$ cat config.mk
export PLATFORM = asap7
export DESIGN_NAME = muldiv_unit
export DESIGN_NICKNAME = d
export VERILOG_FILES = /design/src/rtl/muldiv_unit.sv
export SDC_FILE = /design/constraint.sdc
export NUM_CORES = 1
export LEC_CHECK = 0
export BUFFER_PORTS_ARGS = -buffer_cell BUFx2_ASAP7_75t_R
export CORE_MARGIN = 0.5
export CORE_UTILIZATION = 55
export CORNER = TC
export CTS_CLUSTER_SIZE = 30
export DETAILED_ROUTE_END_ITERATION = 16
export GPL_ROUTABILITY_DRIVEN = 0
export PLACE_DENSITY = 0.88
export REMOVE_ABC_BUFFERS = 1
export SKIP_LAST_GASP = 1
export SYNTH_ARGS = -nofsm -noshare
export SYNTH_HDL_FRONTEND = slang
export SYNTH_SLANG_ARGS = --single-unit
$ cat constraint.sdc
# times in ps, capacitances in fF
create_clock -name clk -period 546 [get_ports clk]
set_clock_uncertainty 20 [all_clocks]
set_input_delay 27.3 -clock clk [delete_from_list [all_inputs] [get_ports clk]]
set_output_delay 27.3 -clock clk [all_outputs]
set_load 2 [all_outputs]
$ cat src/rtl/muldiv_unit.sv
// rtl/muldiv_unit.sv - iterative MIPS multiply/divide unit owning the HI/LO registers
module muldiv_unit #(
   parameter int WIDTH = 32,
   parameter int CNT_W = 5
) (
   input  logic             clk,
   input  logic             rst_n,
   input  logic             start,
   input  logic [2:0]       op,
   input  logic [WIDTH-1:0] A,
   input  logic [WIDTH-1:0] B,
   output logic             busy,
   output logic             done,
   output logic [WIDTH-1:0] hi,
   output logic [WIDTH-1:0] lo
);
   localparam logic [1:0] S_IDLE = 2'd0;
   localparam logic [1:0] S_RUN  = 2'd1;
   localparam logic [1:0] S_FIX  = 2'd2;

   localparam logic [2:0] OP_MTHI = 3'd4;
   localparam logic [2:0] OP_MTLO = 3'd5;

   localparam logic [CNT_W-1:0] CNT_LAST = CNT_W'(WIDTH - 1);

   logic [1:0]         r_state;
   logic [CNT_W-1:0]   r_cnt;
   logic [2*WIDTH-1:0] r_p;
   logic [WIDTH-1:0]   r_m;
   logic               r_div;
   logic               r_neg_q;
   logic               r_neg_r;
   logic               r_dz;
   logic               r_done;
   logic [WIDTH-1:0]   r_hi;
   logic [WIDTH-1:0]   r_lo;

   logic               w_signed;
   logic [WIDTH-1:0]   w_abs_a;
   logic [WIDTH-1:0]   w_abs_b;
   logic [WIDTH:0]     w_madd;
   logic [2*WIDTH-1:0] w_mstep;
   logic [WIDTH:0]     w_dtop;
   logic               w_dok;
   logic [WIDTH-1:0]   w_drem;
   logic [2*WIDTH-1:0] w_dstep;
   logic [2*WIDTH-1:0] w_prod;
   logic [WIDTH-1:0]   w_quo;
   logic [WIDTH-1:0]   w_rem;

   // MULT and DIV are the even encodings among ops 0-3.
   assign w_signed = ~op[0];
   assign w_abs_a  = (w_signed && A[WIDTH-1]) ? -A : A;
   assign w_abs_b  = (w_signed && B[WIDTH-1]) ? -B : B;

   // Shift-add: r_p = {partial product, remaining multiplier bits}.
   assign w_madd  = {1'b0, r_p[2*WIDTH-1:WIDTH]} + (r_p[0] ? {1'b0, r_m} : {(WIDTH+1){1'b0}});
   assign w_mstep = {w_madd, r_p[WIDTH-1:1]};

   // Restoring divide: r_p = {remainder, dividend bits shifting into quotient}.
   assign w_dtop  = r_p[2*WIDTH-1:WIDTH-1];
   assign w_dok   = (w_dtop >= {1'b0, r_m});
   assign w_drem  = w_dtop[WIDTH-1:0] - r_m;
   assign w_dstep = {(w_dok ? w_drem : w_dtop[WIDTH-1:0]), r_p[WIDTH-2:0], w_dok};

   // A zero divisor leaves the dividend as remainder; only the quotient needs forcing.
   assign w_prod = r_neg_q ? -r_p : r_p;
   assign w_quo  = r_dz ? {WIDTH{1'b1}} : (r_neg_q ? -r_p[WIDTH-1:0] : r_p[WIDTH-1:0]);
   assign w_rem  = r_neg_r ? -r_p[2*WIDTH-1:WIDTH] : r_p[2*WIDTH-1:WIDTH];

   always_ff @(posedge clk or negedge rst_n) begin
      if (!rst_n) begin
         r_state <= S_IDLE;
         r_cnt   <= '0;
         r_p     <= '0;
         r_m     <= '0;
         r_div   <= 1'b0;
         r_neg_q <= 1'b0;
         r_neg_r <= 1'b0;
         r_dz    <= 1'b0;
         r_done  <= 1'b0;
         r_hi    <= '0;
         r_lo    <= '0;
      end else begin
         r_done <= 1'b0;
         case (r_state)
            S_IDLE: begin
               if (start) begin
                  if (!op[2]) begin
                     r_state <= S_RUN;
                     r_cnt   <= '0;
                     r_div   <= op[1];
                     r_m     <= op[1] ? w_abs_b : w_abs_a;
                     r_p     <= {{WIDTH{1'b0}}, (op[1] ? w_abs_a : w_abs_b)};
                     r_neg_q <= w_signed & (A[WIDTH-1] ^ B[WIDTH-1]);
                     r_neg_r <= w_signed & A[WIDTH-1];
                     r_dz    <= op[1] & (B == '0);
                  end else if (op == OP_MTHI) begin
                     r_hi <= A;
                  end else if (op == OP_MTLO) begin
                     r_lo <= A;
                  end
               end
            end
            S_RUN: begin
               r_p   <= r_div ? w_dstep : w_mstep;
               r_cnt <= r_cnt + 1'b1;
               if (r_cnt == CNT_LAST) begin
                  r_state <= S_FIX;
               end
            end
            S_FIX: begin
               if (r_div) begin
                  r_hi <= w_rem;
                  r_lo <= w_quo;
               end else begin
                  r_hi <= w_prod[2*WIDTH-1:WIDTH];
                  r_lo <= w_prod[WIDTH-1:0];
               end
               r_done  <= 1'b1;
               r_state <= S_IDLE;
            end
            default: r_state <= S_IDLE;
         endcase
      end
   end

   assign busy = (r_state != S_IDLE);
   assign done = r_done;
   assign hi   = r_hi;
   assign lo   = r_lo;
endmodule

$ cat asap7_excerpts/config.mk
# From asap7/config.mk (excerpt)
# A value set with ?= is a default, which the design's own settings replace.
export DONT_USE_CELLS          = *x1p*_ASAP7* *xp*_ASAP7*
export DONT_USE_CELLS          += SDF* ICG*
export MIN_ROUTING_LAYER       ?= M2
export MIN_CLK_ROUTING_LAYER   ?= M4
export MAX_ROUTING_LAYER       ?= M7
$ cat asap7_excerpts/tech.lef
# From asap7/lef/asap7_tech_1x_201209.lef (excerpt)
LAYER M2
  TYPE ROUTING ;
  DIRECTION HORIZONTAL ;
  WIDTH 0.018 ;
  PITCH 0.045 0.036 ;
END M2
LAYER M3
  TYPE ROUTING ;
  DIRECTION VERTICAL ;
  PITCH 0.036 ;
  WIDTH 0.018 ;
END M3
LAYER M4
  TYPE ROUTING ;
  DIRECTION HORIZONTAL ;
  PITCH 0.048 ;
  WIDTH 0.024 ;
END M4
LAYER M5
  TYPE ROUTING ;
  DIRECTION VERTICAL ;
  PITCH 0.048 ;
  WIDTH 0.024 ;
END M5
LAYER M6
  TYPE ROUTING ;
  DIRECTION HORIZONTAL ;
  PITCH 0.064 ;
  WIDTH 0.032 ;
END M6
LAYER M7
  TYPE ROUTING ;
  DIRECTION VERTICAL ;
  PITCH 0.064 ;
  WIDTH 0.032 ;
  TYPE ROUTING ;
  DIRECTION VERTICAL ;
END M7
# From asap7/lef/asap7sc7p5t_28_R_1x_220121a.lef (excerpt)
SITE asap7sc7p5t
  CLASS CORE ;
  SIZE 0.054 BY 0.270 ;
END asap7sc7p5t
$ cat asap7_excerpts/setRC.tcl
# From asap7/setRC.tcl (excerpt)
# Resistance in kohm and capacitance in fF, per um of wire. Final timing uses extracted values instead.
set_layer_rc -layer M2 -resistance 4.62311E-02 -capacitance 1.84542E-01
set_layer_rc -layer M3 -resistance 3.63251E-02 -capacitance 1.53955E-01
set_layer_rc -layer M4 -resistance 2.03083E-02 -capacitance 1.89434E-01
set_layer_rc -layer M5 -resistance 1.93005E-02 -capacitance 1.71593E-01
set_layer_rc -layer M6 -resistance 1.18619E-02 -capacitance 1.76146E-01
set_layer_rc -layer M7 -resistance 1.25311E-02 -capacitance 1.47030E-01
set_wire_rc -signal -resistance 3.23151E-02 -capacitance 1.73323E-01
set_wire_rc -clock -resistance 5.13971E-02 -capacitance 1.44549E-01
$ cat asap7_excerpts/cells.lib
/* An excerpt, not the whole library; the values are those that the flow read. Cells: for some kinds
   of gate, the type with the most total area after synthesis (run 1). Some cells of the worst setup
   path after layout (run 1) are included. Delay tables are given for some arcs of that path. Where
   several tables fit an arc's edges, the slowest sets its delay; tables that set no delay on this
   path are left out. The other tables are samples, cut to their first index points. Units and
   nominal conditions, the same in each file, are given once. Everything else is left out. */
/* asap7/lib/NLDM/asap7sc7p5t_AO_RVT_TT_nldm_211120.lib.gz */
library (asap7sc7p5t_AO_RVT_TT_nldm_211120) {
  delay_model : table_lookup;
  capacitive_load_unit (1,ff);
  leakage_power_unit : "1pW";
  time_unit : "1ps";
  voltage_unit : "1V";
  input_threshold_pct_fall : 50;
  input_threshold_pct_rise : 50;
  nom_temperature : 25;
  nom_voltage : 0.7;
  output_threshold_pct_fall : 50;
  output_threshold_pct_rise : 50;
  slew_lower_threshold_pct_fall : 10;
  slew_lower_threshold_pct_rise : 10;
  slew_upper_threshold_pct_fall : 90;
  slew_upper_threshold_pct_rise : 90;
  operating_conditions (PVT_0P7V_25C) {
    process : 1;
    temperature : 25;
    voltage : 0.7;
  }
  lu_table_template (delay_template_7x7_x1) {
    variable_1 : input_net_transition;
    variable_2 : total_output_net_capacitance;
  }
  cell (AO21x1_ASAP7_75t_R) {
    area : 0.08748;
    leakage_power () {
      value : 121.333;
    }
    pin (Y) {
      direction : output;
      function : "(A1 * A2) + (B)";
      max_capacitance : 46.08;
      timing () {
        related_pin : "B";
        timing_sense : positive_unate;
        timing_type : combinational;
        when : "(!A1 * A2)";
        cell_fall (delay_template_7x7_x1) {
          index_1 ("5, 10, 20, 40, 80, 160, 320");
          index_2 ("0.72, 1.44, 2.88, 5.76, 11.52, 23.04, 46.08");
          values ( \
            "20.81, 23.8612, 29.1279, 38.7999, 57.5879, 94.9455, 169.559", \
            "22.0584, 25.1099, 30.3734, 40.0511, 58.8442, 96.2096, 170.819", \
            "24.6174, 27.6486, 32.9208, 42.6057, 61.4042, 98.7667, 173.379", \
            "28.9417, 32.0751, 37.433, 47.1668, 65.987, 103.329, 177.942", \
            "35.149, 38.4277, 43.9538, 53.8348, 72.8262, 110.203, 184.794", \
            "44.1108, 47.6239, 53.3742, 63.4855, 82.4563, 120.003, 194.66", \
            "57.3373, 61.3034, 67.5283, 77.9373, 96.9572, 134.506, 209.271" \
          );
        }
      }
    }
    pin (A1) {
      direction : input;
      capacitance : 0.556025;
    }
    pin (A2) {
      direction : input;
      capacitance : 0.57002;
    }
    pin (B) {
      direction : input;
      capacitance : 0.570737;
    }
  }
}
/* asap7/lib/NLDM/asap7sc7p5t_OA_RVT_TT_nldm_211120.lib.gz */
library (asap7sc7p5t_OA_RVT_TT_nldm_211120) {
  lu_table_template (delay_template_7x7_x1) {
    variable_1 : input_net_transition;
    variable_2 : total_output_net_capacitance;
  }
  cell (OA21x2_ASAP7_75t_R) {
    area : 0.10206;
    pin (Y) {
      direction : output;
      function : "(A1 * B) + (A2 * B)";
      max_capacitance : 92.16;
      timing () {
        related_pin : "A1";
        timing_sense : positive_unate;
        timing_type : combinational;
        cell_fall (delay_template_7x7_x1) {
          index_1 ("5, 10, 20, 40, 80, 160, 320");
          index_2 ("1.44, 2.88, 5.76, 11.52, 23.04, 46.08, 92.16");
          values ( \
            "23.8591, 27.3456, 33.0815, 43.1277, 62.1637, 99.7438, 174.61", \
            "25.1168, 28.5936, 34.3381, 44.4101, 63.4601, 101.034, 175.903", \
            "27.6404, 31.1131, 36.8611, 46.9376, 66.0017, 103.549, 178.44", \
            "32.2388, 35.7356, 41.5246, 51.5884, 70.4543, 108.009, 182.874", \
            "39.1001, 42.8197, 48.804, 59.0562, 78.017, 115.582, 190.418", \
            "49.133, 53.105, 59.41, 69.9982, 89.3092, 126.96, 201.885", \
            "63.2581, 67.6833, 74.4906, 85.5832, 104.962, 142.539, 217.486" \
          );
        }
      }
    }
    pin (A1) {
      direction : input;
      capacitance : 0.554684;
    }
    pin (A2) {
      direction : input;
      capacitance : 0.584891;
    }
    pin (B) {
      direction : input;
      capacitance : 0.572654;
    }
  }
}
/* asap7/lib/NLDM/asap7sc7p5t_SEQ_RVT_TT_nldm_220123.lib */
library (asap7sc7p5t_SEQ_RVT_TT_nldm_220123) {
  power_lut_template (passive_power_template_7x1) {
    variable_1 : input_transition_time;
  }
  cell (DFFASRHQNx1_ASAP7_75t_R) {
    area : 0.37908;
    leakage_power () {
      value : 288.555;
    }
    pin (QN) {
      direction : output;
      function : "IQN";
      max_capacitance : 46.08;
    }
    pin (CLK) {
      direction : input;
      capacitance : 0.462899;
      internal_power () {
        when : "(!D * !RESETN * !SETN * !QN)";
        rise_power (passive_power_template_7x1) {
          index_1 ("5, 10");
          values ( \
            "0.267014, 0.264108" \
          );
        }
      }
    }
    pin (D) {
      direction : input;
      capacitance : 0.561679;
    }
    pin (RESETN) {
      direction : input;
      capacitance : 0.73979;
    }
    pin (SETN) {
      direction : input;
      capacitance : 1.07945;
    }
    ff (IQN,IQNN) {
      clear : "!SETN";
      clocked_on : "CLK";
      next_state : "!D";
      preset : "!RESETN";
    }
  }
}
/* asap7/lib/NLDM/asap7sc7p5t_SIMPLE_RVT_TT_nldm_211120.lib.gz */
library (asap7sc7p5t_SIMPLE_RVT_TT_nldm_211120) {
  lu_table_template (delay_template_7x7_x1) {
    variable_1 : input_net_transition;
    variable_2 : total_output_net_capacitance;
  }
  power_lut_template (power_template_7x7_x1) {
    variable_1 : input_transition_time;
    variable_2 : total_output_net_capacitance;
  }
  cell (AND4x1_ASAP7_75t_R) {
    area : 0.10206;
    pin (Y) {
      direction : output;
      function : "(A * B * C * D)";
      max_capacitance : 46.08;
      timing () {
        related_pin : "A";
        timing_sense : positive_unate;
        timing_type : combinational;
        cell_rise (delay_template_7x7_x1) {
          index_1 ("5, 10, 20, 40, 80, 160, 320");
          index_2 ("0.72, 1.44, 2.88, 5.76, 11.52, 23.04, 46.08");
          values ( \
            "26.4162, 30.5538, 37.5555, 49.8117, 72.9478, 118.481, 209.32", \
            "27.5484, 31.7214, 38.6715, 50.9295, 74.0567, 119.622, 210.427", \
            "30.1695, 34.3027, 41.2806, 53.5437, 76.6847, 122.23, 213.064", \
            "35.3455, 39.5415, 46.5247, 58.8428, 82.0134, 127.564, 218.403", \
            "42.5399, 46.7576, 53.8977, 66.5194, 89.9489, 135.52, 226.378", \
            "53.2209, 57.5079, 64.6794, 77.1649, 100.572, 146.763, 237.737", \
            "67.9885, 72.8673, 80.2046, 92.7084, 116.077, 162.231, 253.796" \
          );
        }
      }
    }
    pin (A) {
      direction : input;
      capacitance : 0.59462;
    }
    pin (B) {
      direction : input;
      capacitance : 0.552521;
    }
    pin (C) {
      direction : input;
      capacitance : 0.549304;
    }
    pin (D) {
      direction : input;
      capacitance : 0.567779;
    }
  }
  cell (XNOR2x2_ASAP7_75t_R) {
    area : 0.16038;
    leakage_power () {
      value : 236.537;
    }
    pin (Y) {
      direction : output;
      function : "(A * B) + (!A * !B)";
      max_capacitance : 92.16;
      internal_power () {
        related_pin : "B";
        when : "!A";
        rise_power (power_template_7x7_x1) {
          index_1 ("5, 10");
          index_2 ("1.44, 2.88, 5.76");
          values ( \
            "0.489691, 0.497529, 0.505231", \
            "0.485732, 0.493245, 0.500665" \
          );
        }
      }
    }
    pin (A) {
      direction : input;
      capacitance : 0.972655;
    }
    pin (B) {
      direction : input;
      capacitance : 0.940348;
    }
  }
}
; After elaboration in Yosys (flattened, before gate mapping)
; Index checks and enable logic that the tools add are counted.
[word_totals]
ff_bits = 172
latchBits = 0
ram_bits = 0
mem_bits_ro = 0
in_bits = 70
wordCells = 83
memories = 0
[classes]
add_sub_neg = 8
mul = 0
div = 0
magnitude_cmp = 1
n_eq_ne = 12
n_shift = 0
n_mux = 33
bitwise_logic = 6
reduce_logical = 12
[op_table]
columns = op, n
row1 = two-way mux 32 bit, 18
row2 = two-way mux 64 bit, 4
row3 = negation 32 bit, 4
row4 = one-hot mux 32 bit (2 select lines), 2
row5 = one-hot mux 64 bit (2 select lines), 1
row6 = negation 64 bit, 1
row7 = adder 32 x 32 -> 33 bit, 1
row8 = greater-or-equal comparator 33 x 32 -> 1 bit, 1
row9 = logical NOT 32 bit, 1
row10 = subtractor 32 bit, 1
row11 = "!= test 2 bit, second input constant", 7
row12 = two-way mux 5 bit, 2
row13 = one-hot mux 5 bit (2 select lines), 1
row14 = AND reduction 3 bit, 3
row15 = "equality test 3 bit, second input constant", 2
row16 = two-way mux 2 bit, 3
row17 = nonzero test 2 bit, 3
row18 = "adder 5 x 1 -> 5 bit, second input constant", 1
row19 = "equality test 5 bit, second input constant", 1
row20 = AND reduction 5 bit, 1
row21 = one-hot mux 2 bit (2 select lines), 1
row22 = AND reduction 4 bit, 1
row23 = bitwise AND 1 bit, 3
row24 = "equality test 2 x 1 -> 1 bit, second input constant", 1
row25 = other kinds (6), 8

; Longest topological paths before layout
; Gate-level depths: netlist (run 1).
[logic_depth]
depth_word = 7
mapped_depth = 17
ltp_nobuf = 12

; Worst setup path before layout (run 1)
; Ideal clock, no wire load.
[synth_timing]
path_kind = reg2reg
start = register r_p[0]
end = register r_p[61]
setup_time_ps = 19.0
arrival_time_ps = 571.5
required_time_ps = 507.0
setup_slack_ps = -64.4
path_stages_with_launch = 18
period_less_slack_ps = 610.4
path_cell_list = DFFASRHQNx1 -> BUFx3 -> BUFx2 -> BUFx2 -> BUFx2 -> BUFx2 -> OR2x2 -> FAx1 -> INVx1 -> AO21x1 -> OA33x2 -> AO21x1 -> AO21x1 -> OA31x2 -> AO21x1 -> AND2x2 -> XNOR2x2 -> AO211x2
[synth_via]
elab_chain_len = 4
[synth_rtl]
columns = element, line
row1 = "start, declared", 28  ; logic [2*WIDTH-1:0] r_p;
row2 = "start signal, assigned", 94  ; r_p <= {{WIDTH{1'b0}}, (op[1] ? w_abs_a : w_abs_b)};
row3 = "start signal, assigned", 106  ; r_p <= r_div ? w_dstep : w_mstep;
row4 = two-way mux 32 bit, 57  ; assign w_madd = {1'b0, r_p[2*WIDTH-1:WIDTH]} + (r_p[0] ? {1'b0, r_m} : {(WIDTH+1){1'b0}});
row5 = adder 32 x 32 -> 33 bit, 57
row6 = two-way mux 64 bit, 106
row7 = one-hot mux 64 bit (2 select lines), 86  ; case (r_state)
; Every way passes these cells.
; A chain may end at the register's enable or synchronous reset.

; Worst setup path after layout (run 1)
[layout_timing]
start = register r_p[0]
end = register r_p[59]
; Same word-level chain as after synthesis.

; Cells and area after synthesis (run 1), for the excerpt's cell types
[synth_cells_by_type]
columns = cell, n, area_um2
row1 = DFFASRHQNx1, 172, 65.202
row2 = XNOR2x2, 207, 33.199
row3 = AO21x1, 237, 20.733
row4 = OA21x2, 153, 15.615
row5 = AND4x1, 48, 4.899
row6 = other types (39), 1462, 140.230
row7 = total, 2279, 279.878

; Slew, load and delay along the final worst setup path (run 1)
; Loads are pin plus wire capacitance. Wire resistance can move a delay away from a plain table lookup.
[layout_path_start]
path_kind = reg2reg
launch_clock_arrival_ps = 90.2
[layout_arcs]
columns = cell, arc, edges, input_wire_delay_ps, input_slew_ps, load_fF, cell_delay_ps, t_out_ps
row1 = DFFASRHQNx1, CLK -> QN, rise -> rise, 0.0, 13.3, 4.47, 75.3, 165.5
row2 = BUFx6f, A -> Y, rise -> rise, 0.4, 54.8, 40.57, 43.6, 209.5
row3 = INVx1, A -> Y, rise -> fall, 17.7, 89.5, 8.83, 60.1, 287.3
row4 = OA21x2, A1 -> Y, fall -> fall, 1.0, 79.9, 1.25, 38.6, 326.8
row5 = OA31x2, A3 -> Y, fall -> fall, 0.1, 12.3, 3.37, 30.0, 356.9
row6 = OR4x1, D -> Y, fall -> fall, 0.3, 20.4, 2.58, 48.8, 406.0
row7 = AO21x1, B -> Y, fall -> fall, 0.1, 27.5, 0.86, 26.8, 432.9
row8 = AO21x1, A2 -> Y, fall -> fall, 0.1, 11.0, 4.84, 35.1, 468.1
row9 = NAND2x1, A -> Y, fall -> rise, 0.6, 38.6, 1.86, 26.8, 495.5
row10 = AND4x1, A -> Y, rise -> rise, 0.1, 28.8, 1.27, 35.5, 531.1
row11 = OA31x2, A1 -> Y, rise -> rise, 0.2, 19.8, 0.96, 30.8, 562.1
row12 = OR3x1, A -> Y, rise -> rise, 0.1, 13.5, 0.64, 15.6, 577.8
[layout_capture]
arrival_time_ps = 577.9
required_time_ps = 585.9
setup_slack_ps = 8.0

==> impl_metrics.yaml, run 1 <==
outcome:
  run_status: "complete, no violations"
worst_setup_path:
  critPathMaxStageDelay_ps: 75
  critical_path_arrival_ps: 578
  setup.reg_to_reg.worst_slack_ps: 8
  reg_to_reg_critical_path_endpoint: "r_p[59]$_DFFE_PN0P_"
  critPathMaxFanout: 40
  critical_path_required_ps: 586
  critPathKind: "flop to flop"
  crit-reg2reg-launch: "r_p[0]$_DFFE_PN0P_"
  critical_path.cell_chain: "BUFx6f -> INVx1 -> OA21x2 -> OA31x2 -> OR4x1 -> AO21x1 -> AO21x1 -> NAND2x1 -> AND4x1 -> OA31x2 -> OR3x1"
  timing.critical_path.from_type: "flop"
  library_cell_contributing_the_largest_single_delay_on_the_critical_path: "DFFASRHQNx1_ASAP7_75t_R"
  cp_top_family: "compound AO/OA/AOI/OAI gates"
  worst_setup_end_kind: "flop"
  worst-r2r-cell-count: 11
  timing.critical_path.buf_inv: 2
clock_network:
  postCtsHoldBufs: 93
  cts_tree: "done"
  clk_pin_slew_worst_paths_ps: 14
  cts_sinks: 172
  ctsLongestPathBuffers: 2
  post_cts_resized: 0
  clkLatencyLatePin_ps: 93
  clockRootBuffer: "BUFx8_ASAP7_75t_R"
  cts_setup_buffers: 0
  cts_made_buffers: 17
  cts-htree-levels: 4
timing:
  hold_viol: 0
  layout_min_cycle_time_ps: 538.0
  timing.final.crit_share_pct: 98.54
  timing.final.setup_violations: 0
  max_slew_margin_pct: 19.30
  finalSetupTns_ps: 0
  tightest_slew_ps: 258.2
  timing.final.ws_setup_ps: 7.986
  grt_setup_unrepaired: "false"
  min_hold_slack_ps: 0.3442
  timing.final.max_slew_violations: 0
  maxClockFrequency_mhz: 1859
floorplanning:
  die_area_um2: 555.0
  die_h_um: 23.56
  initial_util_pct: 55.46
  number_of_top_level_pins: 136
  die_w_um: 23.56
  floorplan_core_area_um2: 504.6
  rows: 83
worst_hold_path:
  worstHoldPathType: "input port to async pin"
pwr:
  power_density_mw_per_mm2: 16690
  static_leakage_nw: 235.8
  irDropWorstVdd_v: 0.005570
global_routing:
  number_of_global_route_vias_before_repair: 21620
  grt_first_pass_wirelength_um: 11690
  grt_remaining_overflow: 0
  gr-usage-all-layers_pct: 16.64
  grt_max_degree: 81
place:
  io_buffer_count: 135
  post-place-ws_ps: 38.15
  place_hpwl_um: 5786
  dpl.cell_count: 2672
detailed_routing:
  drt-vias-per-instance: 8.802
  first_pass_iters: 4
  routedWlPerCell_um: 2.807
  antenna_violating_nets_post_route: 0
  route.detailed.drc: 0
  route.m3.wl_um: 3955
  dr.first_iter.drc_count: 867
  route.m4.wl_um: 1479
  detailroute.via_count: 24660
  wl_m2_um: 2166
  wirelength_um: 7864
yosys:
  ys.warnings.count: 1
  synthDistinctLibCells: 44
  yosys_register_bits: 172
  syn-mean-instance-area_um2: 0.1228
  synth_ff_type: "DFFASRHQNx1_ASAP7_75t_R"
  summed_instance_area_of_the_synthesized_netlist_um2: 279.9
  yosysSeqAreaShare_pct: 23.30
  synthCells: 2279
  synthArstFlopShare_pct: 100.0
cells_and_area:
  nNetsFinal: 2696
  utilization_pct: 61.89
  num_antenna_cells: 0
  final-instance-count-excl-fill: 2802
  area_growth_pct: 11.59
  layout-drive-gt1-share_pct: 45.56
run:
  max-cap-violations: 0
metrics by stage:
| stage | power [mW] | cell area, µm² |
|---|---|---|
| after floorplan | 4.055 | 274.3 |
| after global placement | 4.644 | 298.2 |
| after detailed placement | 4.700 | 298.2 |
| after CTS | 5.132 | 311.9 |
| after global routing | 5.324 | 312.3 |
| final | 5.212 | 312.3 |
layout make-up:
cell class | count | area (µm²)
well taps | 166 | 4.841
multi-input cells | 1748 | 193.6
clock buffers | 27 | 6.532
fillers | 2208 | 192.3
clock inverters | 4 | 0.3353
flip-flops and latches | 172 | 65.20
repair buffers | 332 | 26.26
tie cells | 172 | 7.523
inverters | 181 | 7.990
Yosys cell counts, types with 7 or more instances:
cell type | number | area (µm²)
BUFx2_ASAP7_75t_R | 167 | 12.17
AO222x2_ASAP7_75t_R | 11 | 1.925
OR4x1_ASAP7_75t_R | 19 | 1.939
AND3x1_ASAP7_75t_R | 79 | 6.911
OAI21x1_ASAP7_75t_R | 27 | 3.149
OAI22x1_ASAP7_75t_R | 7 | 1.021
NAND2x1_ASAP7_75t_R | 142 | 12.42
MAJx2_ASAP7_75t_R | 30 | 3.937
XNOR2x2_ASAP7_75t_R | 207 | 33.20
NOR2x1_ASAP7_75t_R | 115 | 10.06
OA21x2_ASAP7_75t_R | 153 | 15.62
AND2x2_ASAP7_75t_R | 156 | 13.65
OA211x2_ASAP7_75t_R | 121 | 14.11
AO32x1_ASAP7_75t_R | 27 | 3.149
XOR2x2_ASAP7_75t_R | 46 | 7.377
OR2x2_ASAP7_75t_R | 53 | 4.636
INVx1_ASAP7_75t_R | 179 | 7.829
AO211x2_ASAP7_75t_R | 7 | 1.633
BUFx3_ASAP7_75t_R | 10 | 0.8748
AOI22x1_ASAP7_75t_R | 7 | 1.021
AOI21x1_ASAP7_75t_R | 44 | 5.132
OA22x2_ASAP7_75t_R | 26 | 3.791
AO22x1_ASAP7_75t_R | 16 | 2.100
OA31x2_ASAP7_75t_R | 11 | 2.406
AO221x1_ASAP7_75t_R | 13 | 1.895
OR3x1_ASAP7_75t_R | 94 | 8.223
DFFASRHQNx1_ASAP7_75t_R | 172 | 65.20
AND4x1_ASAP7_75t_R | 48 | 4.899
AO21x1_ASAP7_75t_R | 237 | 20.73
cells by family after synthesis:
family / count (synthesis) / share of synthesized area (%)
XOR/XNOR: 257 / 14.75
buffers and inverters: 358 / 7.502
flip-flops: 172 / 23.30
adder cells (fa/ha/maj): 32 / 1.552
AO/OA/AOI/OAI: 730 / 29.36
AND/OR/NAND/NOR: 729 / 23.53
other: 1 / 0.01563
sequential cells by signal (all words and copies together) (netlist names):
name and cells:
r_neg_q 1, r_m 32, done 1, lo 32, r_cnt 5, r_div 1, r_p 64, hi 32
r_state 2, r_dz 1, r_neg_r 1
cells in the final DEF (no fill, tap or decap), types with 13 or more instances in the layout:
cell / Yosys / routed
OAI21x1_ASAP7_75t_R: 27 / 27
NOR2x1_ASAP7_75t_R: 115 / 115
OA21x2_ASAP7_75t_R: 153 / 153
NAND2x1_ASAP7_75t_R: 142 / 142
AO32x1_ASAP7_75t_R: 27 / 27
TIEHIx1_ASAP7_75t_R: 1 / 172
AND3x1_ASAP7_75t_R: 79 / 79
AND2x2_ASAP7_75t_R: 156 / 156
MAJx2_ASAP7_75t_R: 30 / 30
BUFx16f_ASAP7_75t_R: 0 / 16
BUFx2_ASAP7_75t_R: 167 / 239
OR4x1_ASAP7_75t_R: 19 / 19
XNOR2x2_ASAP7_75t_R: 207 / 207
AND4x1_ASAP7_75t_R: 48 / 48
OR3x1_ASAP7_75t_R: 94 / 94
OA22x2_ASAP7_75t_R: 26 / 26
INVx1_ASAP7_75t_R: 179 / 176
AO22x1_ASAP7_75t_R: 16 / 16
AOI21x1_ASAP7_75t_R: 44 / 44
DFFASRHQNx1_ASAP7_75t_R: 172 / 172
BUFx3_ASAP7_75t_R: 10 / 88
AO21x1_ASAP7_75t_R: 237 / 237
XOR2x2_ASAP7_75t_R: 46 / 46
AO221x1_ASAP7_75t_R: 13 / 13
OR2x2_ASAP7_75t_R: 53 / 53
OA211x2_ASAP7_75t_R: 121 / 121
power breakdown:
group / total, mW / leakage, nW / switching, mW / internal, mW
logic: 3.89 / 194 / 1.82 / 2.08
registers: 0.904 / 31.2 / 0.242 / 0.662
clock network: 0.413 / 10.4 / 0.163 / 0.250
worst max-delay path by stage:
stage,start,end,cells past startpoint
floorplan,r_p[0]$_DFFE_PN0P_,r_p[60]$_DFFE_PN0P_,9
global placement,r_p[0]$_DFFE_PN0P_,r_p[61]$_DFFE_PN0P_,11
detailed placement,r_p[0]$_DFFE_PN0P_,r_p[61]$_DFFE_PN0P_,11
CTS,r_p[0]$_DFFE_PN0P_,r_p[61]$_DFFE_PN0P_,11
global route,r_p[0]$_DFFE_PN0P_,r_p[61]$_DFFE_PN0P_,11
finish,r_p[0]$_DFFE_PN0P_,r_p[59]$_DFFE_PN0P_,11
tightest hold or removal path: stages:
cell	delay (ps)
BUFx2_ASAP7_75t_R	14
BUFx2_ASAP7_75t_R	17
BUFx2_ASAP7_75t_R	18
BUFx5_ASAP7_75t_R	23
BUFx6f_ASAP7_75t_R	41
metal layers:
layer  up-vias  track usage, %
M7           -               0
M6           2               0
M5          10           4.041
M4         291           5.754
M3        2839           34.75
M2       13060           36.69
M1        8459               -
No activity file was read; power rests on OpenSTA's default activity.
==> run 2: changes to the inputs <==
Settings changed: ABC_AREA from default to 1.
==> impl_metrics.yaml, run 2 <==
outcome:
  run_status: "complete, no violations"
pwr:
  p_sw_share_pct: 53.62
  static_leakage_nw: 248.3
  irDropWorstVdd_v: 0.007003
  internal-power_mw: 2.568
  proportion_of_power_drawn_by_flip_flops_and_latches_pct: 16.1
  power_frac_clock_pct: 7.4
  share_comb_of_total_power_pct: 76.5
  power.net_switching_mw: 2.969
  power_density_mw_per_mm2: 16170
floorplanning:
  die_area_um2: 608.3
  initial_util_pct: 55.56
  number_of_top_level_pins: 136
  rows: 87
  die_h_um: 24.66
  floorplan_core_area_um2: 554.3
  die_w_um: 24.66
detailed_routing:
  antenna_violating_nets_post_route: 0
  route.m3.wl_um: 4431
  detailroute.via_count: 26890
  routedWlPerCell_um: 2.669
  route.detailed.drc: 0
  first_pass_iters: 4
  highest_routing_layer_actually_used: "M6"
  drt-vias-per-instance: 8.169
  wl_m2_um: 2407
  wirelength_um: 8787
  route.m4.wl_um: 1560
  dr.first_iter.drc_count: 550
clock_network:
  cts_tree: "done"
  clk_pin_slew_worst_paths_ps: 15
  postCtsHoldBufs: 132
  ctsLongestPathBuffers: 2
  cts_made_buffers: 17
  cts-htree-levels: 4
  clkLatencyLatePin_ps: 86
  clockRootBuffer: "BUFx8_ASAP7_75t_R"
  cts_setup_buffers: 0
  cts_sinks: 172
timing:
  max_slew_margin_pct: 32.27
  hold_viol: 0
  tightest_slew_ps: 216.7
  maxClockFrequency_mhz: 1984
  timing.final.crit_share_pct: 92.29
  timing.final.max_slew_violations: 0
  layout_min_cycle_time_ps: 503.9
  finalSetupTns_ps: 0
  grt_setup_unrepaired: "false"
  timing.final.setup_violations: 0
  timing.final.ws_setup_ps: 42.07
yosys:
  post-synth-top-area-fraction_pct: 21.17
  synthMostInstantiatedCell: "INVx1_ASAP7_75t_R"
  synthArstFlopShare_pct: 100.0
  synth_comb_area_leader: "compound AO/OA/AOI/OAI gates"
  synthCells: 2713
  synthDistinctLibCells: 46
  summed_instance_area_of_the_synthesized_netlist_um2: 308.0
  synth_ff_type: "DFFASRHQNx1_ASAP7_75t_R"
  yosys-top-cells-area: "DFFASRHQNx1_ASAP7_75t_R 21%, AOI21x1_ASAP7_75t_R 8.9%, OAI21x1_ASAP7_75t_R 8.9%"
  syn-mean-instance-area_um2: 0.1135
  yosys.area_share.xor_xnor_pct: 6.992
  cell_taking_the_most_area_after_synthesis: "DFFASRHQNx1_ASAP7_75t_R"
  ys.warnings.count: 1
  yosysSeqAreaShare_pct: 21.17
  netlist_top_cells_count: "389 x INVx1_ASAP7_75t_R, 287 x AO21x1_ASAP7_75t_R, 283 x NOR2x1_ASAP7_75t_R"
  yosys.area_share.simple_pct: 27.45
  synth_compound_gate_area_share_pct: 34.41
  synth_adder_area_share_pct: 0.1752
  yosys_register_bits: 172
worst_hold_path:
  worstHoldPathType: "input port to flop"
  holdCritStartpoint: "B[24]"
worst_setup_path:
  crit-reg2reg-launch: "r_p[34]$_DFFE_PN0P_"
  critical_path.cell_chain: "NAND2x1 -> NAND2x2 -> NOR2x2 -> INVx1 -> OAI21x1 -> NAND2x1 -> AOI21x1 -> OAI21x1 -> NAND2x2 -> BUFx6f -> OAI21x1 -> NOR2x1 -> NOR2x1 -> OAI21x1"
  crit_start: "r_p[34]$_DFFE_PN0P_"
  cp_top_family: "simple AND/OR/NAND/NOR gates"
  worst_setup_end_kind: "flop"
  setup.reg_to_reg.worst_slack_ps: 42
  critical_path_required_ps: 583
  most_used_cell_cp: "OAI21x1_ASAP7_75t_R"
  library_cell_contributing_the_largest_single_delay_on_the_critical_path: "DFFASRHQNx1_ASAP7_75t_R"
  timing.critical_path.from_type: "flop"
  critPathMaxFanout: 24
  critPathKind: "flop to flop"
  timing.critical_path.buf_inv: 2
  critPathMaxStageDelay_ps: 95
  critical_path_arrival_ps: 541
cells_and_area:
  layout-drive-gt1-share_pct: 27.42
  num_antenna_cells: 0
  area_growth_pct: 11.17
  nNetsFinal: 3178
  largest_register: "r_p"
  layout_commonest_cell: "INVx1_ASAP7_75t_R"
  mostFrequentLayoutCells: "384 x INVx1_ASAP7_75t_R, 287 x AO21x1_ASAP7_75t_R, 283 x NOR2x1_ASAP7_75t_R"
  largest_register_ffs: 64
  fin_area_um2: 342.4
global_routing:
  grt_remaining_overflow: 0
  grt_first_pass_wirelength_um: 13110
  gr-usage-all-layers_pct: 17.25
  grt_max_degree: 90
  number_of_global_route_vias_before_repair: 23530
place:
  io_buffer_count: 135
  detailed_place.area_um2: 325.3
  post-place-ws_ps: 56.14
  place_hpwl_um: 6782
run:
  max-cap-violations: 0
-- run 2: cell types whose count changed after synthesis, moves of 35 or more --
| cell | previous run | this run |
|---|---|---|
| INVx1_ASAP7_75t_R | 179 | 389 |
| OAI21x1_ASAP7_75t_R | 27 | 234 |
| AOI21x1_ASAP7_75t_R | 44 | 234 |
| XNOR2x2_ASAP7_75t_R | 207 | 33 |
| NOR2x1_ASAP7_75t_R | 115 | 283 |
| OA211x2_ASAP7_75t_R | 121 | 7 |
| BUFx2_ASAP7_75t_R | 167 | 101 |
| NAND2x1_ASAP7_75t_R | 142 | 206 |
| AO21x1_ASAP7_75t_R | 237 | 287 |
| OR2x2_ASAP7_75t_R | 53 | 8 |
| OR3x1_ASAP7_75t_R | 94 | 51 |
| XOR2x2_ASAP7_75t_R | 46 | 86 |
| NAND2x2_ASAP7_75t_R | 0 | 36 |
| NAND3x1_ASAP7_75t_R | 4 | 39 |
-- run 2: final timing paths --
check / depth (start not counted) / end
max in group asynchronous: 7 / r_m[21]$_DFFE_PN0P_
hold / removal: 5 / r_m[24]$_DFFE_PN0P_
min in group asynchronous: 6 / r_p[8]$_DFFE_PN0P_
hold reg to reg: 1 / lo[6]$_DFFE_PN0P_
setup reg to reg: 14 / r_p[54]$_DFFE_PN0P_
setup / recovery: 14 / r_p[54]$_DFFE_PN0P_
-- run 2: cell type report --
class,instances,area (µm²)
Sequential cell,172,65.20
Tap cell,174,5.074
Clock buffer,20,5.861
Timing Repair Buffer,342,26.68
Clock inverter,11,1.443
Tie cell,172,7.523
Multi-Input combinational cell,1998,212.6
Inverter,403,17.98
Fill cell,2529,211.9
-- run 2: worst reg2reg max path, stage by stage (launching register included) --
cell and delay (ps):
DFFASRHQNx1_ASAP7_75t_R 95, NAND2x1_ASAP7_75t_R 46, NAND2x2_ASAP7_75t_R 22, NOR2x2_ASAP7_75t_R 18, INVx1_ASAP7_75t_R 13, OAI21x1_ASAP7_75t_R 21, NAND2x1_ASAP7_75t_R 14, AOI21x1_ASAP7_75t_R 19
OAI21x1_ASAP7_75t_R 28, NAND2x2_ASAP7_75t_R 59, BUFx6f_ASAP7_75t_R 48, OAI21x1_ASAP7_75t_R 30, NOR2x1_ASAP7_75t_R 16, NOR2x1_ASAP7_75t_R 14, OAI21x1_ASAP7_75t_R 14
-- run 2: power by group through the flow --
| stage | logic (mW) | clock network (mW) | registers, mW |
|---|---|---|---|
| 4_1_cts | 4.16 | 0.409 | 0.881 |
| 5_1_grt | 4.36 | 0.423 | 0.899 |
| 3_5_place_dp | 4.12 | 0 | 0.886 |
| 2_1_floorplan | 3.47 | 0 | 0.927 |
| 6_report | 4.23 | 0.412 | 0.891 |
| 3_3_place_gp | 4.08 | 0 | 0.884 |
-- run 2: cell families (layout without fill, tap and decap cells) --
family          after synthesis  in the layout
fa+ha+maj                     3              3
xor+xnor                    133            133
other cells                   1            172
flops                       172            172
buf+inv                     542            776
simple gates                888            888
compound gates              974            974
-- run 2: per-stage QoR --
stage | total power [mW] | utilization [%] | hold slack, ps | cells
finish | 5.537 | 61.76 | 0.8152 | 3292
global route | 5.682 | 61.76 | 1.449 | 3292
CTS | 5.452 | 61.75 | 0.4056 | 3291
detailed placement | 5.006 | 58.68 | 35.88 | 3128
global placement | 4.966 | 58.68 | 35.89 | 3128
floorplan | 4.401 | - | -13.86 | 2745
-- run 2: layer usage --
metal	track usage, %	vias up
M2	37.96	14150
M5	5.016	9
M3	36.40	2872
M1	-	9525
M4	4.447	335
M6	0	0
M7	0	-
==> run 3: changes to the inputs <==
Settings changed: CORE_ASPECT_RATIO from default to 1.75, PLACE_DENSITY 0.88 to 0.78.
==> impl_metrics.yaml, run 3 (synthesized netlist as in run 2, its figures left out) <==
cells_and_area:
  largest_register_ffs: 64
  layout_commonest_cell: "INVx1_ASAP7_75t_R"
  num_antenna_cells: 0
  mostFrequentLayoutCells: "385 x INVx1_ASAP7_75t_R, 287 x AO21x1_ASAP7_75t_R, 283 x NOR2x1_ASAP7_75t_R"
  utilization_pct: 62.21
  area_growth_pct: 11.76
  layout-drive-gt1-share_pct: 27.32
  fillCellCount: 2852
  largest_register: "r_p"
  nNetsFinal: 3174
  final-instance-count-excl-fill: 3345
pwr:
  power_density_mw_per_mm2: 16250
  p_total_mw: 5.592
  irDropWorstVdd_v: 0.006243
  static_leakage_nw: 247.9
worst_setup_path:
  timing.critical_path.buf_inv: 4
  critical_path.cell_chain: "INVx3 -> NAND2x2 -> INVx2 -> AO21x2 -> INVx2 -> OAI21x1 -> NAND2x1 -> AOI21x1 -> OAI21x1 -> NAND2x2 -> INVx4 -> NOR2x1 -> NOR2x1 -> NOR2x1 -> OAI21x1"
  critical_path_arrival_ps: 540
  worst_setup_end_kind: "flop"
  crit-reg2reg-launch: "r_p[34]$_DFFE_PN0P_"
  critPathKind: "flop to flop"
  critPathMaxFanout: 18
  cp_top_family: "simple AND/OR/NAND/NOR gates"
  timing.critical_path.from_type: "flop"
  critPathMaxStageDelay_ps: 96
  crit_start: "r_p[34]$_DFFE_PN0P_"
  worst-r2r-cell-count: 15
  worst-path-stages: 15
  library_cell_contributing_the_largest_single_delay_on_the_critical_path: "DFFASRHQNx1_ASAP7_75t_R"
  critical_path_required_ps: 582
clock_network:
  cts_sinks: 172
  cts_tree: "done"
  ctsLongestPathBuffers: 2
  clockRootBuffer: "BUFx8_ASAP7_75t_R"
  clk_pin_slew_worst_paths_ps: 15
  cts-htree-levels: 4
  cts_made_buffers: 17
  clkLatencyLatePin_ps: 83
global_routing:
  gr-usage-all-layers_pct: 18.61
  grt_remaining_overflow: 0
  grt_max_degree: 95
  grt_first_pass_wirelength_um: 13870
  number_of_global_route_vias_before_repair: 24740
floorplanning:
  die_area_um2: 610.1
  initial_util_pct: 55.66
  number_of_top_level_pins: 136
  rows: 115
  die_w_um: 18.89
  floorplan_core_area_um2: 553.3
  die_h_um: 32.30
run:
  max-cap-violations: 0
place:
  dpl.cell_count: 3171
  place_hpwl_um: 7556
  io_buffer_count: 135
timing:
  min_hold_slack_ps: -2.853
  timing.final.crit_share_pct: 92.27
  max_slew_margin_pct: 18.83
  timing.final.max_slew_violations: 0
  layout_min_cycle_time_ps: 503.8
  grt_setup_unrepaired: "false"
  timing.final.setup_violations: 0
  maxClockFrequency_mhz: 1985
  tightest_slew_ps: 259.7
  hold_viol: 2
  finalSetupTns_ps: 0
worst_hold_path:
  worstHoldPathType: "input port to async pin"
detailed_routing:
  antenna_violating_nets_post_route: 0
  wirelength_um: 9520
  detailroute.via_count: 26770
  first_pass_iters: 4
  route.detailed.drc: 0
  dr.first_iter.drc_count: 567
  drt-vias-per-instance: 8.002
  routedWlPerCell_um: 2.846
outcome:
  failed_checks: "hold timing"
  run_status: "finished, violations left"
-- run 3: cell count changes in the layout (fill, tap and decap cells not counted), moves of 2 or more --
cell / delta
BUFx3_ASAP7_75t_R: -16
BUFx2_ASAP7_75t_R: +9
BUFx6f_ASAP7_75t_R: +3
INVx4_ASAP7_75t_R: -3
INVx5_ASAP7_75t_R: +2
-- run 3: metrics by stage --
step	setup slack (ps)	instance area [µm²]
finish	42.20	344.2
detailed placement	53.50	325.9
global route	28.84	344.2
global placement	59.76	325.9
floorplan	-362.1	303.2
CTS	52.78	344.2
-- run 3: final cells by class --
| type | count | area (µm²) | share of cell area [%] |
|---|---|---|---|
| Clock buffer | 19 | 5.686 | 1.652 |
| Clock inverter | 13 | 2.129 | 0.6185 |
| Inverter | 403 | 17.96 | 5.219 |
| Multi-Input combinational cell | 1998 | 212.6 | 61.77 |
| Sequential cell | 172 | 65.20 | 18.94 |
| Tap cell | 230 | 6.707 | 1.949 |
| Tie cell | 172 | 7.523 | 2.186 |
| Timing Repair Buffer | 338 | 26.38 | 7.663 |
-- run 3: final timing paths --
| kind | end | slack, ps |
|---|---|---|
| max | r_p[54]$_DFFE_PN0P_ | 42 |
| min | lo[26]$_DFFE_PN0P_ | -3 |
| max reg2reg | r_p[54]$_DFFE_PN0P_ | 42 |
| min reg2reg | r_cnt[0]$_DFFE_PN0P_ | 38 |
| max in group asynchronous | r_p[37]$_DFFE_PN0P_ | 423 |
| min in group clk | lo[5]$_DFFE_PN0P_ | 3 |
-- run 3: per-layer routing --
metal	global-route usage [%]	wire length, µm	vias to the layer above	share of wire, %
M1	-	-	9517	-
M2	33.02	2442	14430	26
M3	42.72	5131	2378	54
M4	2.262	965	429	10
M5	12.27	971	6	10
M6	0	2	4	0.021
M7	0	6	-	0.063
-- run 3: report_power, final --
part | switching, mW | internal (mW)
sequential | 0.248 | 0.652
combinational | 2.60 | 1.68
clock | 0.187 | 0.235
total | 3.03 | 2.56
-- run 3: what timing repair did --
action                                  in CTS  in global routing
hold buffers                               142                  0
endpoints found under the setup margin       0                  0
setup buffers                                0                  0
hold endpoints to repair                   205                  0
-- run 3: tightest hold or removal path, stage by stage --
cell and delay (ps):
BUFx2_ASAP7_75t_R 13, BUFx2_ASAP7_75t_R 16, BUFx2_ASAP7_75t_R 16, BUFx5_ASAP7_75t_R 22, BUFx10_ASAP7_75t_R 34
